### src/rtl/alu_serial_seq_if.sv
// Handshake and operand/result bus for the bit-serial ALU sequencer.
// The master issues Start with operands; the slave reports Ready/Done and
// the registered result and flags.
interface alu_serial_seq_if #(
  parameter int WIDTH = 24
);
  logic             start;
  logic [3:0]       alu_ctl;
  logic [WIDTH-1:0] a;
  logic [WIDTH-1:0] b;
  logic             ready;
  logic             done;
  logic [WIDTH-1:0] result;
  logic             zero;
  logic             overflow;
  logic             carry_out;

  modport master (
    output start, alu_ctl, a, b,
    input  ready, done, result, zero, overflow, carry_out
  );

  modport slave (
    input  start, alu_ctl, a, b,
    output ready, done, result, zero, overflow, carry_out
  );
endinterface

### src/rtl/alu_serial_seq.sv
// Bit-serial ALU sequencer: pushes one operand bit pair per cycle through a
// single 1-bit ALU slice, LSB first, and assembles the WIDTH-bit result.
// SLT runs the slice as a subtract and fixes up the sign with the overflow.
module alu_serial_seq #(
  parameter int WIDTH = 24
) (
  input  logic              clk,
  input  logic              rst_n,
  alu_serial_seq_if.slave   bus
);
  localparam int CW = $clog2(WIDTH);
  localparam logic [CW-1:0] CNT_LAST = CW'(WIDTH - 1);

  typedef enum logic [1:0] {S_IDLE, S_RUN, S_DONE} state_t;

  state_t           state_q, state_d;
  logic [WIDTH-1:0] sa_q, sa_d, sb_q, sb_d;
  logic [WIDTH-2:0] rsh_q, rsh_d;
  logic [3:0]       ctl_q, ctl_d;
  logic [CW-1:0]    cnt_q, cnt_d;
  logic             carry_q, carry_d;
  logic [WIDTH-1:0] result_q, result_d;
  logic             zero_q, zero_d, ovf_q, ovf_d, cout_q, cout_d;

  // Slice drive and response
  logic       sl_a, sl_b, sl_ainv, sl_binv, sl_cin, sl_less;
  logic [1:0] sl_op;
  logic       sl_res, sl_cout;
  logic       accept;
  logic [WIDTH-1:0] word, fin;

  // Slice inputs: SLT is run as a subtract pass, LESS is never used
  always_comb begin
    sl_a    = sa_q[0];
    sl_b    = sb_q[0];
    sl_ainv = ctl_q[3];
    sl_binv = ctl_q[2];
    sl_cin  = carry_q;
    sl_less = 1'b0;
    sl_op   = (ctl_q == 4'b0111) ? 2'b10 : ctl_q[1:0];
  end

  // The 1-bit ALU slice itself
  always_comb begin
    logic aa, bb;
    aa      = sl_a ^ sl_ainv;
    bb      = sl_b ^ sl_binv;
    sl_cout = (aa & bb) | (sl_cin & (aa ^ bb));
    unique case (sl_op)
      2'b00:   sl_res = aa & bb;
      2'b01:   sl_res = aa | bb;
      2'b10:   sl_res = aa ^ bb ^ sl_cin;
      default: sl_res = sl_less;
    endcase
  end

  // Next-state, shift datapath and completion results
  always_comb begin
    state_d  = state_q;
    sa_d     = sa_q;
    sb_d     = sb_q;
    rsh_d    = rsh_q;
    ctl_d    = ctl_q;
    cnt_d    = cnt_q;
    carry_d  = carry_q;
    result_d = result_q;
    zero_d   = zero_q;
    ovf_d    = ovf_q;
    cout_d   = cout_q;
    accept   = (state_q != S_RUN) && bus.start;
    word     = {sl_res, rsh_q};
    fin      = '0;

    unique case (state_q)
      S_IDLE: if (accept) state_d = S_RUN;
      S_RUN: begin
        sa_d    = {1'b0, sa_q[WIDTH-1:1]};
        sb_d    = {1'b0, sb_q[WIDTH-1:1]};
        rsh_d   = word[WIDTH-1:1];
        carry_d = sl_cout;
        cnt_d   = cnt_q + CW'(1);
        if (cnt_q == CNT_LAST) begin
          state_d = S_DONE;
          ovf_d   = 1'b0;
          cout_d  = 1'b0;
          unique case (ctl_q)
            4'b0000, 4'b0001, 4'b1100: fin = word;
            4'b0010, 4'b0110: begin
              fin    = word;
              ovf_d  = carry_q ^ sl_cout;
              cout_d = sl_cout;
            end
            // sign of the difference, corrected when the subtract overflowed
            4'b0111: fin = {{(WIDTH-1){1'b0}}, sl_res ^ carry_q ^ sl_cout};
            default: fin = '0;
          endcase
          result_d = fin;
          zero_d   = (fin == '0);
        end
      end
      S_DONE:  state_d = accept ? S_RUN : S_IDLE;
      default: state_d = S_IDLE;
    endcase

    // Capture operands; BInvert doubles as the bit-0 carry-in
    if (accept) begin
      sa_d    = bus.a;
      sb_d    = bus.b;
      ctl_d   = bus.alu_ctl;
      cnt_d   = '0;
      carry_d = bus.alu_ctl[2];
    end
  end

  // State and datapath registers
  always_ff @(posedge clk or negedge rst_n) begin
    if (!rst_n) begin
      state_q  <= S_IDLE;
      sa_q     <= '0;
      sb_q     <= '0;
      rsh_q    <= '0;
      ctl_q    <= '0;
      cnt_q    <= '0;
      carry_q  <= 1'b0;
      result_q <= '0;
      zero_q   <= 1'b0;
      ovf_q    <= 1'b0;
      cout_q   <= 1'b0;
    end else begin
      state_q  <= state_d;
      sa_q     <= sa_d;
      sb_q     <= sb_d;
      rsh_q    <= rsh_d;
      ctl_q    <= ctl_d;
      cnt_q    <= cnt_d;
      carry_q  <= carry_d;
      result_q <= result_d;
      zero_q   <= zero_d;
      ovf_q    <= ovf_d;
      cout_q   <= cout_d;
    end
  end

  assign bus.ready     = (state_q != S_RUN);
  assign bus.done      = (state_q == S_DONE);
  assign bus.result    = result_q;
  assign bus.zero      = zero_q;
  assign bus.overflow  = ovf_q;
  assign bus.carry_out = cout_q;
endmodule

### src/flat_wrapper.sv
// flat-port wrapper written by rule: the top's interface ports become plain ports
module alu_serial_seq_flat 
#(
  parameter int WIDTH = 24
)
  (clk, rst_n, bus_start, bus_alu_ctl, bus_a, bus_b, bus_ready, bus_done, bus_result, bus_zero, bus_overflow, bus_carry_out);
  alu_serial_seq_if #(.WIDTH(WIDTH)) bus_i ();
  input  logic clk;
  input  logic rst_n;
  input wire logic [$bits(bus_i.start)-1:0] bus_start;
  input wire logic [$bits(bus_i.alu_ctl)-1:0] bus_alu_ctl;
  input wire logic [$bits(bus_i.a)-1:0] bus_a;
  input wire logic [$bits(bus_i.b)-1:0] bus_b;
  output wire logic [$bits(bus_i.ready)-1:0] bus_ready;
  output wire logic [$bits(bus_i.done)-1:0] bus_done;
  output wire logic [$bits(bus_i.result)-1:0] bus_result;
  output wire logic [$bits(bus_i.zero)-1:0] bus_zero;
  output wire logic [$bits(bus_i.overflow)-1:0] bus_overflow;
  output wire logic [$bits(bus_i.carry_out)-1:0] bus_carry_out;
  assign bus_i.start = bus_start;
  assign bus_i.alu_ctl = bus_alu_ctl;
  assign bus_i.a = bus_a;
  assign bus_i.b = bus_b;
  assign bus_ready = bus_i.ready;
  assign bus_done = bus_i.done;
  assign bus_result = bus_i.result;
  assign bus_zero = bus_i.zero;
  assign bus_overflow = bus_i.overflow;
  assign bus_carry_out = bus_i.carry_out;
  alu_serial_seq #(.WIDTH(WIDTH)) u_core (.clk(clk), .rst_n(rst_n), .bus(bus_i));
endmodule
### config.mk
export PLATFORM = asap7
export DESIGN_NAME = alu_serial_seq_flat
export DESIGN_NICKNAME = d
export VERILOG_FILES = /design/src/rtl/alu_serial_seq_if.sv /design/src/rtl/alu_serial_seq.sv /design/src/flat_wrapper.sv
export SDC_FILE = /design/constraint.sdc
export NUM_CORES = 1
export LEC_CHECK = 0
export CORE_MARGIN = 1
export CORE_UTILIZATION = 55
export CORNER = BC
export CTS_CLUSTER_DIAMETER = 40
export DETAILED_ROUTE_END_ITERATION = 6
export DONT_BUFFER_PORTS = 1
export HOLD_SLACK_MARGIN = 2.0
export PLACE_DENSITY_LB_ADDON = 0.25
export SLEW_MARGIN = 10
export SYNTH_ARGS = -nofsm -noshare
export SYNTH_HDL_FRONTEND = slang
export SYNTH_SLANG_ARGS = --single-unit
### constraint.sdc
# times in ps, capacitances in fF
create_clock -name clk -period 540 [get_ports clk]
set_clock_uncertainty 15 [all_clocks]
set_input_delay 81 -clock clk [delete_from_list [all_inputs] [get_ports clk]]
set_output_delay 81 -clock clk [all_outputs]
set_load 5 [all_outputs]
==> results of run 1 <==
[layout by cell type (no fill, tap or decap)]
| master | count |
|---|---|
| DFFASRHQNx1 | 110 |
| TIEHIx1 | 110 |
| AOI21x1 | 70 |
| NAND2x1 | 52 |
| OA211x2 | 49 |
| INVx1 | 39 |
| AND3x1 | 30 |
| OAI22x1 | 22 |
| AO21x1 | 13 |
| BUFx4 | 9 |
| BUFx2 | 6 |
| OA21x2 | 5 |
| AND5x1 | 5 |
| OR3x1 | 4 |
| XNOR2x2 | 3 |
| INVx3 | 3 |
| NOR2x1 | 3 |
| AND4x2 | 3 |
| AND2x2 | 3 |
| AND4x1 | 3 |
| INVx2 | 2 |
| OR3x4 | 2 |
| OAI21x1 | 2 |
| AND2x4 | 1 |
| AO22x1 | 1 |
| NAND2x2 | 1 |
| MAJx2 | 1 |
| OR4x2 | 1 |
| XOR2x2 | 1 |
| OA22x2 | 1 |
| OR3x2 | 1 |
| AO31x2 | 1 |
| FAx1 | 1 |
| BUFx12 | 1 |
| INVx4 | 1 |
| CKINVDCx5p33 | 1 |
| BUFx3 | 1 |
[layout make-up]
class,instances,area [µm²]
clock inverters,4,0.554
well taps,86,2.51
inverters,42,1.90
flip-flops and latches,110,41.7
multi-input cells,279,30.5
clock buffers,12,1.30
repair buffers,5,0.379
tie cells,110,4.81
fillers,687,53.6
[power by group through the flow]
stage | combinational, mW | sequential, mW | clock [mW]
detailed placement | 0.474 | 0.635 | 0
floorplan | 0.465 | 0.613 | 0
global route | 0.505 | 0.635 | 0.174
CTS | 0.481 | 0.625 | 0.164
finish | 0.483 | 0.626 | 0.163
global placement | 0.467 | 0.632 | 0
[cells by family (layout without fill, tap and decap cells)]
family,after synthesis,in the layout
AO/OA/AOI/OAI,164,164
flip-flops,110,110
other,1,110
adder cells (fa/ha/maj),2,2
buffers and inverters,77,63
AND/OR/NAND/NOR,109,109
XOR/XNOR,4,4
[flip-flops by register name (all words and copies together), names as in the netlist]
signal                flops
u_core.bus.result        24
u_core.sa_q              24
u_core.sb_q              24
u_core.rsh_q             23
u_core.cnt_q              5
u_core.ctl_q              4
u_core.state_q            2
u_core.bus.carry_out      1
u_core.bus.overflow       1
u_core.bus.zero           1
u_core.carry_q            1
[worst min-delay path by stage]
stage / start / end
2_1_floorplan: u_core.sa_q[1] / u_core.sa_q[0]
3_3_place_gp: u_core.sa_q[9] / u_core.sa_q[8]
3_5_place_dp: u_core.sb_q[7] / u_core.sb_q[6]
4_1_cts: bus_start / u_core.state_q[0]
5_1_grt: bus_a[23] / u_core.sa_q[23]
6_report: bus_b[23] / u_core.sb_q[23]
[timing repair]
action | in CTS | in global routing
hold buffers | 4 | 0
hold endpoints to repair | 38 | 0
setup endpoints to repair | 0 | 0
[routing by layer]
| metal | part of all wire | global-route usage |
|---|---|---|
| M3 | 0.49 | 0.162 |
| M5 | 0.046 | 0.0336 |
| M4 | 0.11 | 0.0363 |
| M2 | 0.36 | 0.183 |
| M6 | 0 | 0 |
| M7 | 0 | 0 |
==> results.md, run 1 <==
- Area contributors post-synth: DFFASRHQNx1 54%, AOI21x1 11%, OA211x2 7.4%
- Crit path DAT: roughly 360 ps
- Reg-to-reg startpoint: u_core.state_q[1]
- Worst-Skew Late Latency: between 50 and 60 ps
- Cells after Synth: 467
- FF-to-FF End: u_core.carry_q
- Adder-cell share of the synthesized area: 0.00432
- Max_cap viols: 0
- Switch Pwr: around 500 µW
- Worst path top cell family by delay: buffers and inverters
- Pwr dens: 15200 mW/mm²
- Seq cells post-synth: 110
- Setup bufs post-CTS: 0
- DP Worst Slack: 166 ps
- Crit path buf inv count: 1
- Reg2reg setup slack: between 100 and 150 ps
- First-pass GRT wire length: ~2100 µm
- CTS buffer count: 9
- M3 routed WL: 631 µm
- Die area: 193 µm²
- Worst-case clock buffer depth: 2
- LEAKAGE: 36.1 nW
- CP Depth: 2
- Clock group share of total power: 0.128
- Clock Sinks: 110
- Worst VDD drop: 4.83 mV
- Total Nets Final: approximately 600
- Hold Path Depth: 1
- Comb power frac: 0.380
- Post-Synthesis Cell Area: roughly 78 µm²
- DP Area: roughly 82 µm²
- Data required time of the critical path: 444 ps
- Number of DRC markers in iteration 0: about 240
- Finished Cell Area: between 80 and 90 µm²
- Area Overhead vs Synth: 7.82%
- TNS Setup: 0 ps
- Share of cells above drive strength 1: 0.173
- Xor and xnor area share after synthesis: 0.00827
- Sw frac: 0.393
- Compound-Gate Fraction of Synth Area: 0.251
- Run status: completed
- Row count: 43
- Max H-tree Level: 3
- Worst path cell trace: AND2x4 > INVx2
- Combinational family with the most area after synthesis: compound AO/OA/AOI/OAI gates
- RD Place Congestion: 0.544
- Placed wire-length estimate: ~850 µm
- Antenna-violating nets left: 0
- Reg clk slew, reported paths: approximately 23 ps
- Worst Path Class, Setup: flop to output port
- Fin util: 0.609
- Slowest cell on the critical path: INVx2
- Slew headroom: 0.375
- Crit path time final: roughly 450 ps
- DRC Markers: 0
- CP startpoint: u_core.state_q[1]
- Fin crit share: 0.837
- Startpoint Class: flop
- Final Hold Viols: 0
- Final setup violating endpoints: 0
- M4 wire len: between 100 and 150 µm
- Crit end category: output port
- Sequential share of power: 0.492
- F_max: 2.21 GHz
- Leading area contributor after synthesis: DFFASRHQNx1
- Core area: around 140 µm²
- Wirelength per Cell: around 2 µm
- Synth Flop Type: DFFASRHQNx1
- Vias post-DR: approximately 4800
- CTS tree: built
- Router iterations before antenna repair: 3
- Clock Root Buffer: BUFx4
- Die height: 13.9 µm
- Commonest cells in the netlist: 110 x DFFASRHQNx1, 70 x AOI21x1, 52 x NAND2x1, 49 x OA211x2, 40 x INVx1
- Slack of the critical path: between 80 and 90 ps
- Min-delay worst type: input port to flop
- Slew @ Worst Pin: 200 ps
- Max incr delay on CP: between 100 and 150 ps
- Initial core utilization: 0.565
- Largest net degree at the start of global routing: about 100
- RSZ-0062 raised after global routing: false
- Internal power: 772 µW
- Number of global-route vias before repair: approximately 4500
- Number of cells on the worst reg-to-reg path: 5
- Count leader, synth: DFFASRHQNx1
- Top cell type's share of synthesized area: 0.537
- Syn avg cell area: approximately 0.17 µm²
- Fraction of registers with async set/reset: 1.00
- # IOs: 84
- M2 WL: between 400 and 500 µm
- Power Total: roughly 1.3 mW
- Grt ovf: 0
- Die width: 13.9 µm
- Placed insts: about 630
- Synth Warn #: 1
- Final Slew Violations: 0
- Final Non-Filler Cells: about 650
- Final wirelength: 1290 µm
- Sequential share of the synthesized area: 0.537
- Post-synthesis cell type count: 36
- Min Hold Slack: around 21 ps
- Vias/cell: ~7.4
- PostCTS Resize Cnt: 0
- Diodes inserted: 0
- Simple-gate share of the synthesized area: 0.130
- Worst-path fanout max: 60
- CP Capture Point: bus_ready
- I/O Buffers: 0
- Gr usage total: 0.0837
Power figures use the tool's default switching activity.
==> run 2: changes to the inputs <==
==> constraint.sdc (replaced) <==
# times in ps, capacitances in fF
create_clock -name clk -period 450 [get_ports clk]
set_clock_uncertainty 15 [all_clocks]
set_input_delay 67.5 -clock clk [delete_from_list [all_inputs] [get_ports clk]]
set_output_delay 67.5 -clock clk [all_outputs]
set_load 5 [all_outputs]
==> run 2 against run 1 <==
Non-clock buffer count is 2 lower. Power up 18%. Critical path depth increased by 1. Sequential power up 19%. Sequential share of layout area rose by 0.27 points. Worst hold slack got worse by 14 ps. Highest routed layer unchanged.
==> results.md, run 2 (synthesis results as in run 1) <==
- Fin util: 0.606 (-0.00329)
- I/O Buffers: 0 (unchanged)
- Core area: 137 µm² (unchanged)
- Worst path top cell family by delay: buffers and inverters
- Die height: 13.9 µm (unchanged)
- Gr usage total: 0.0824 (-0.00134)
- F_max: between 2 and 3 GHz
- Reg clk slew, reported paths: 22 ps (about the same)
- Worst-Skew Late Latency: 51 ps (about the same)
- Wirelength per Cell: 1.95 µm (-2.1%)
- Max incr delay on CP: 93 ps (-11 ps)
- Largest net degree at the start of global routing: 111 (+8.8%)
- Fillcell total: 705 (+2.6%)
- Crit path time final: roughly 380 ps
- Min-delay worst type: input port to async pin
- Cts hold-fix bufs: 1 (-3)
- Max_cap viols: 0 (unchanged)
- Worst Path Class, Setup: flop to output port
- Vias post-DR: 4653 (-2.4%)
- LEAKAGE: 36.1 nW (-0.20%)
- Crit path DAT: 301 ps (-55 ps)
- Total Nets Final: 611 (-0.33%)
- Final setup violating endpoints: 0 (unchanged)
- RSZ-0062 raised after global routing: false
- Worst-case clock buffer depth: 2 (unchanged)
- Router iterations before antenna repair: 4 (+1)
- Fin crit share: 0.851
- Share of cells above drive strength 1: 0.168 (-0.00444)
- CTS buffer count: 9 (unchanged)
- Worst-path fanout max: 69 (+15%)
- Vias/cell: 7.21 (-1.9%)
- Slew @ Worst Pin: 186 ps (-13.9 ps)
- Worst VDD drop: 5.74 mV (+19%)
- Final Slew Violations: 0 (unchanged)
- First-pass GRT wire length: 2070 µm (-1.1%)
- Pwr dens: 18100 mW/mm² (+19%)
- Number of DRC markers in iteration 0: 167 (-30%)
- Grt ovf: 0 (unchanged)
- Crit end category: output port
- # IOs: 84 (unchanged)
- Die area: 193 µm² (unchanged)
- Slew headroom: 0.419 (+0.0434)
- Final Non-Filler Cells: 645 (-0.46%)
- RD Place Congestion: 0.537 (-1.4%)
- Placed insts: 629 (+0.16%)
- Most frequent cells in the layout: 110 x DFFASRHQNx1, 110 x TIEHIx1, 70 x AOI21x1
- Row count: 43 (unchanged)
- Run status: completed
- Data required time of the critical path: 368 ps (-77 ps)
- Slowest cell on the critical path: INVx2
- Crit path buf inv count: 2 (+1)
- Diodes inserted: 0 (unchanged)
- DRC Markers: 0 (unchanged)
- Initial core utilization: 0.565 (unchanged)
- Antenna-violating nets left: 0 (unchanged)
- Area Overhead vs Synth: 7.23%
- Die width: 13.9 µm (unchanged)
- Worst path cell trace: INVx3 > AND2x4 > INVx2
- Startpoint Class: flop
- Setup bufs post-CTS: 0 (unchanged)
- Placed wire-length estimate: 853 µm (unchanged)
- CTS tree: built
- Number of global-route vias before repair: 4421 (-0.85%)
- Max H-tree Level: 3 (unchanged)
- Final wirelength: 1260 µm (-2.6%)
- Final Hold Viols: 0 (unchanged)
- Clock Root Buffer: BUFx4
- TNS Setup: 0 ps (unchanged)
- Clock Sinks: 110 (unchanged)
==> run 2: cell count changes in the layout (fill, tap and decap cells not counted), sizes merged <==
cell | previous run | this run
INV | 45 | 47
CKINVDC | 1 | 0
BUF | 17 | 13
==> run 2: cell type report <==
class                   count  area, µm²  share of cell area
tie cells                 110       4.81              0.0578
clock inverters             5      0.437             0.00526
multi-input cells         279       30.5               0.367
clock buffers              10      0.991              0.0119
repair buffers              3      0.350             0.00421
flip-flops and latches    110       41.7               0.501
well taps                  86       2.51              0.0301
inverters                  42       1.90              0.0228
==> run 2: stage by stage <==
step                area (µm²)  setup slack (ps)  power, mW  hold slack (ps)
finish                    83.2              66.9       1.51             6.32
global route              83.2              55.0       1.56             3.91
CTS                       83.2              73.0       1.51             5.71
detailed placement        81.6               102       1.33             23.3
global placement          81.6               103       1.32             23.1
floorplan                 82.4               214       1.29             22.2
==> run 2: layer usage <==
| metal | routed length [µm] | global-route usage |
|---|---|---|
| M4 | 111 | 0.0330 |
| M5 | 64 | 0.0379 |
| M2 | 463 | 0.182 |
| M7 | 0 | 0 |
| M6 | 0 | 0 |
| M3 | 621 | 0.157 |
==> run 2: report_power, final <==
group | switching, mW | internal (mW) | leakage, nW | total [mW]
combinational | 0.317 | 0.261 | 22.2 | 0.578
clock | 0.121 | 0.0586 | 1.05 | 0.180
sequential | 0.161 | 0.588 | 12.8 | 0.748
total | 0.599 | 0.907 | 36.1 | 1.51
==> run 2: final timing paths <==
check | start | to | slack (ps) | cells after the start
worst min register to register | u_core.sa_q[19] | u_core.sa_q[18] | 21 | 1
worst min-delay path | rst_n | u_core.bus.result[9] | 6 | 1
max in group asynchronous | rst_n | u_core.sa_q[9] | 356 | 1
worst max register to register | u_core.state_q[0] | u_core.rsh_q[22] | 88 | 6
worst max-delay path | u_core.state_q[0] | bus_ready | 67 | 3
min in group clk | bus_b[23] | u_core.sb_q[23] | 6 | 1
==> run 3: changes to the inputs <==
--- a/config.mk
+++ b/config.mk
@@ -13,6 +13,7 @@
 export DONT_BUFFER_PORTS = 1
 export HOLD_SLACK_MARGIN = 2.0
 export PLACE_DENSITY_LB_ADDON = 0.25
+export REMOVE_ABC_BUFFERS = 1
 export SLEW_MARGIN = 10
 export SYNTH_ARGS = -nofsm -noshare
 export SYNTH_HDL_FRONTEND = slang
==> run 3 against run 2 <==
Maximum frequency up 26%. Critical endpoint is now u_core.bus.result[19]. Wire length grew 1.9%. Die area stayed put. Setup slack gained 79 ps. First-iteration DRC count rose by 53%. Via count increased by 2.9%. Critical path type is now flop to flop. Clock power is 22% higher.
==> results.md, run 3 (synthesis results as in run 1) <==
- Run status: completed
- Clock Root Buffer: BUFx4
- Core area: 137 µm² (unchanged)
- Fin crit share: 0.676 (-0.176)
- Worst-Skew Late Latency: 51 ps (about the same)
- M3 routed WL: 626 µm (+0.81%)
- Pwr dens: 18500 mW/mm² (+2.0%)
- Total Nets Final: 613 (+0.33%)
- CP startpoint: u_core.state_q[0]
- Final wirelength: 1280 µm (+1.9%)
- Die area: 193 µm² (unchanged)
- RD Place Congestion: 0.537 (about the same)
- Number of DRC markers in iteration 0: 256 (+53%)
- Worst VDD drop: 6.01 mV (+4.8%)
- Startpoint Class: flop
- CTS tree: built
- Slew @ Worst Pin: 175 ps (-10.7 ps)
- Worst-path fanout max: 51 (-26%)
- Vias post-DR: 4788 (+2.9%)
- Number of cells on the worst reg-to-reg path: 6 (unchanged)
- Reg2reg setup slack: 146 ps (+58 ps)
- F_max: 3.29 GHz (+26%)
- Diodes inserted: 0 (unchanged)
- DRC Markers: 0 (unchanged)
- Number of global-route vias before repair: 4362 (-1.3%)
- Finished Cell Area: 83.9 µm² (+0.86%)
- CP Capture Point: u_core.bus.result[19]
- Final setup violating endpoints: 0 (unchanged)
- Largest net degree at the start of global routing: 111 (unchanged)
- RSZ-0062 raised after global routing: false
- # IOs: 84 (unchanged)
- FF-to-FF End: u_core.bus.result[19]
- Slack of the critical path: 146 ps (+79.0 ps)
- Placed wire-length estimate: 863 µm (+1.2%)
- Max_cap viols: 0 (unchanged)
- Wirelength per Cell: 1.98 µm (+1.6%)
- Clock Sinks: 110 (unchanged)
- Router iterations before antenna repair: 4 (unchanged)
- First-pass GRT wire length: 2110 µm (+1.7%)
- Most frequent cells in the layout: 110 x DFFASRHQNx1, 110 x TIEHIx1, 70 x AOI21x1
- DP Area: 81.8 µm² (+0.29%)
- TNS Setup: 0 ps (unchanged)
- Storage element area: 41.7 µm² (unchanged)
- Row count: 43 (unchanged)
- Crit path time final: 304 ps (-79.0 ps)
- I/O Buffers: 0 (unchanged)
- Initial core utilization: 0.565 (unchanged)
- Slew headroom: 0.452 (+0.0335)
- Final Slew Violations: 0 (unchanged)
- Crit end category: flop
- Worst-case clock buffer depth: 2 (unchanged)
- Antenna-violating nets left: 0 (unchanged)
- Reg-to-reg startpoint: u_core.state_q[0]
- LEAKAGE: 36.9 nW (+2.2%)
- DP Worst Slack: 139 ps (+37.6 ps)
- Vias/cell: 7.40 (+2.6%)
- Die height: 13.9 µm (unchanged)
- Final Hold Viols: 0 (unchanged)
- Grt ovf: 0 (unchanged)
- Multi-input logic area: 30.5 µm² (unchanged)
- Min Hold Slack: 7.53 ps (+1.21 ps)
- Crit path DAT: 325 ps (+24 ps)
- Area Overhead vs Synth: 8.15%
- Min-delay worst type: input port to flop
- Fillcell total: 722 (+2.4%)
- Max H-tree Level: 3 (unchanged)
- Worst Path Class, Setup: flop to flop
- Gr usage total: 0.0837 (+0.00130)
- Reg clk slew, reported paths: 22 ps (about the same)
- M2 WL: 471 µm (+1.7%)
- Die width: 13.9 µm (unchanged)
- Share of cells above drive strength 1: 0.171 (+0.00297)
- M4 wire len: 134 µm (+21%)
- Data required time of the critical path: 470 ps (+103 ps)
- CTS buffer count: 9 (unchanged)
## run 3: changes by cell type in the layout (fill, tap and decap cells not counted)
cell,delta
BUFx12,+2
BUFx8,+2
INVx3,-2
BUFx3,+1
BUFx6f,+1
INVx4,-1
INVx5,-1
## run 3: critical path, stage by stage (launching register included)
cell	delay, ps
DFFASRHQNx1	50
INVx3	27
AND2x4	22
BUFx3	49
AND4x2	56
NAND2x2	35
OAI22x1	20
## run 3: repair_timing
action | in CTS | in global routing
setup buffers | 0 | 0
setup endpoints to repair | 0 | 0
hold buffers | 1 | 0
endpoints found under the hold margin | 110 | 0
## run 3: cell type report
| type | count | area share |
|---|---|---|
| repair buffers | 5 | 0.00695 |
| clock inverters | 1 | 0.00122 |
| well taps | 86 | 0.0299 |
| multi-input cells | 279 | 0.364 |
| inverters | 42 | 0.0226 |
| flip-flops and latches | 110 | 0.497 |
| tie cells | 110 | 0.0573 |
| clock buffers | 14 | 0.0215 |
## run 3: how the worst min path moves through the flow
stage | from | end | slack [ps] | cells after the start
floorplan | u_core.sa_q[1] | u_core.sa_q[0] | 22 | 1
global placement | u_core.sa_q[6] | u_core.sa_q[5] | 23 | 1
detailed placement | u_core.sb_q[8] | u_core.sb_q[7] | 23 | 1
CTS | bus_b[23] | u_core.sb_q[23] | 6 | 1
global route | bus_b[23] | u_core.sb_q[23] | 4 | 1
finish | bus_b[23] | u_core.sb_q[23] | 8 | 1
## run 3: layer usage
layer / part of all wire / global-route usage
M5: 0.040 / 0.0327
M7: 0 / 0
M3: 0.49 / 0.155
M6: 0 / 0
M2: 0.37 / 0.196
M4: 0.10 / 0.0332
## run 3: power breakdown
group          internal [mW]  switching, mW
clock network          0.102          0.116
registers              0.587          0.162
logic                  0.263          0.319
## run 3: through the flow
stage	power, mW	instances	utilization
after global routing	1.60	647	0.611
after floorplan	1.28	541	-
after detailed placement	1.33	631	0.596
after global placement	1.32	631	0.596
after CTS	1.55	647	0.611
final	1.55	647	0.611
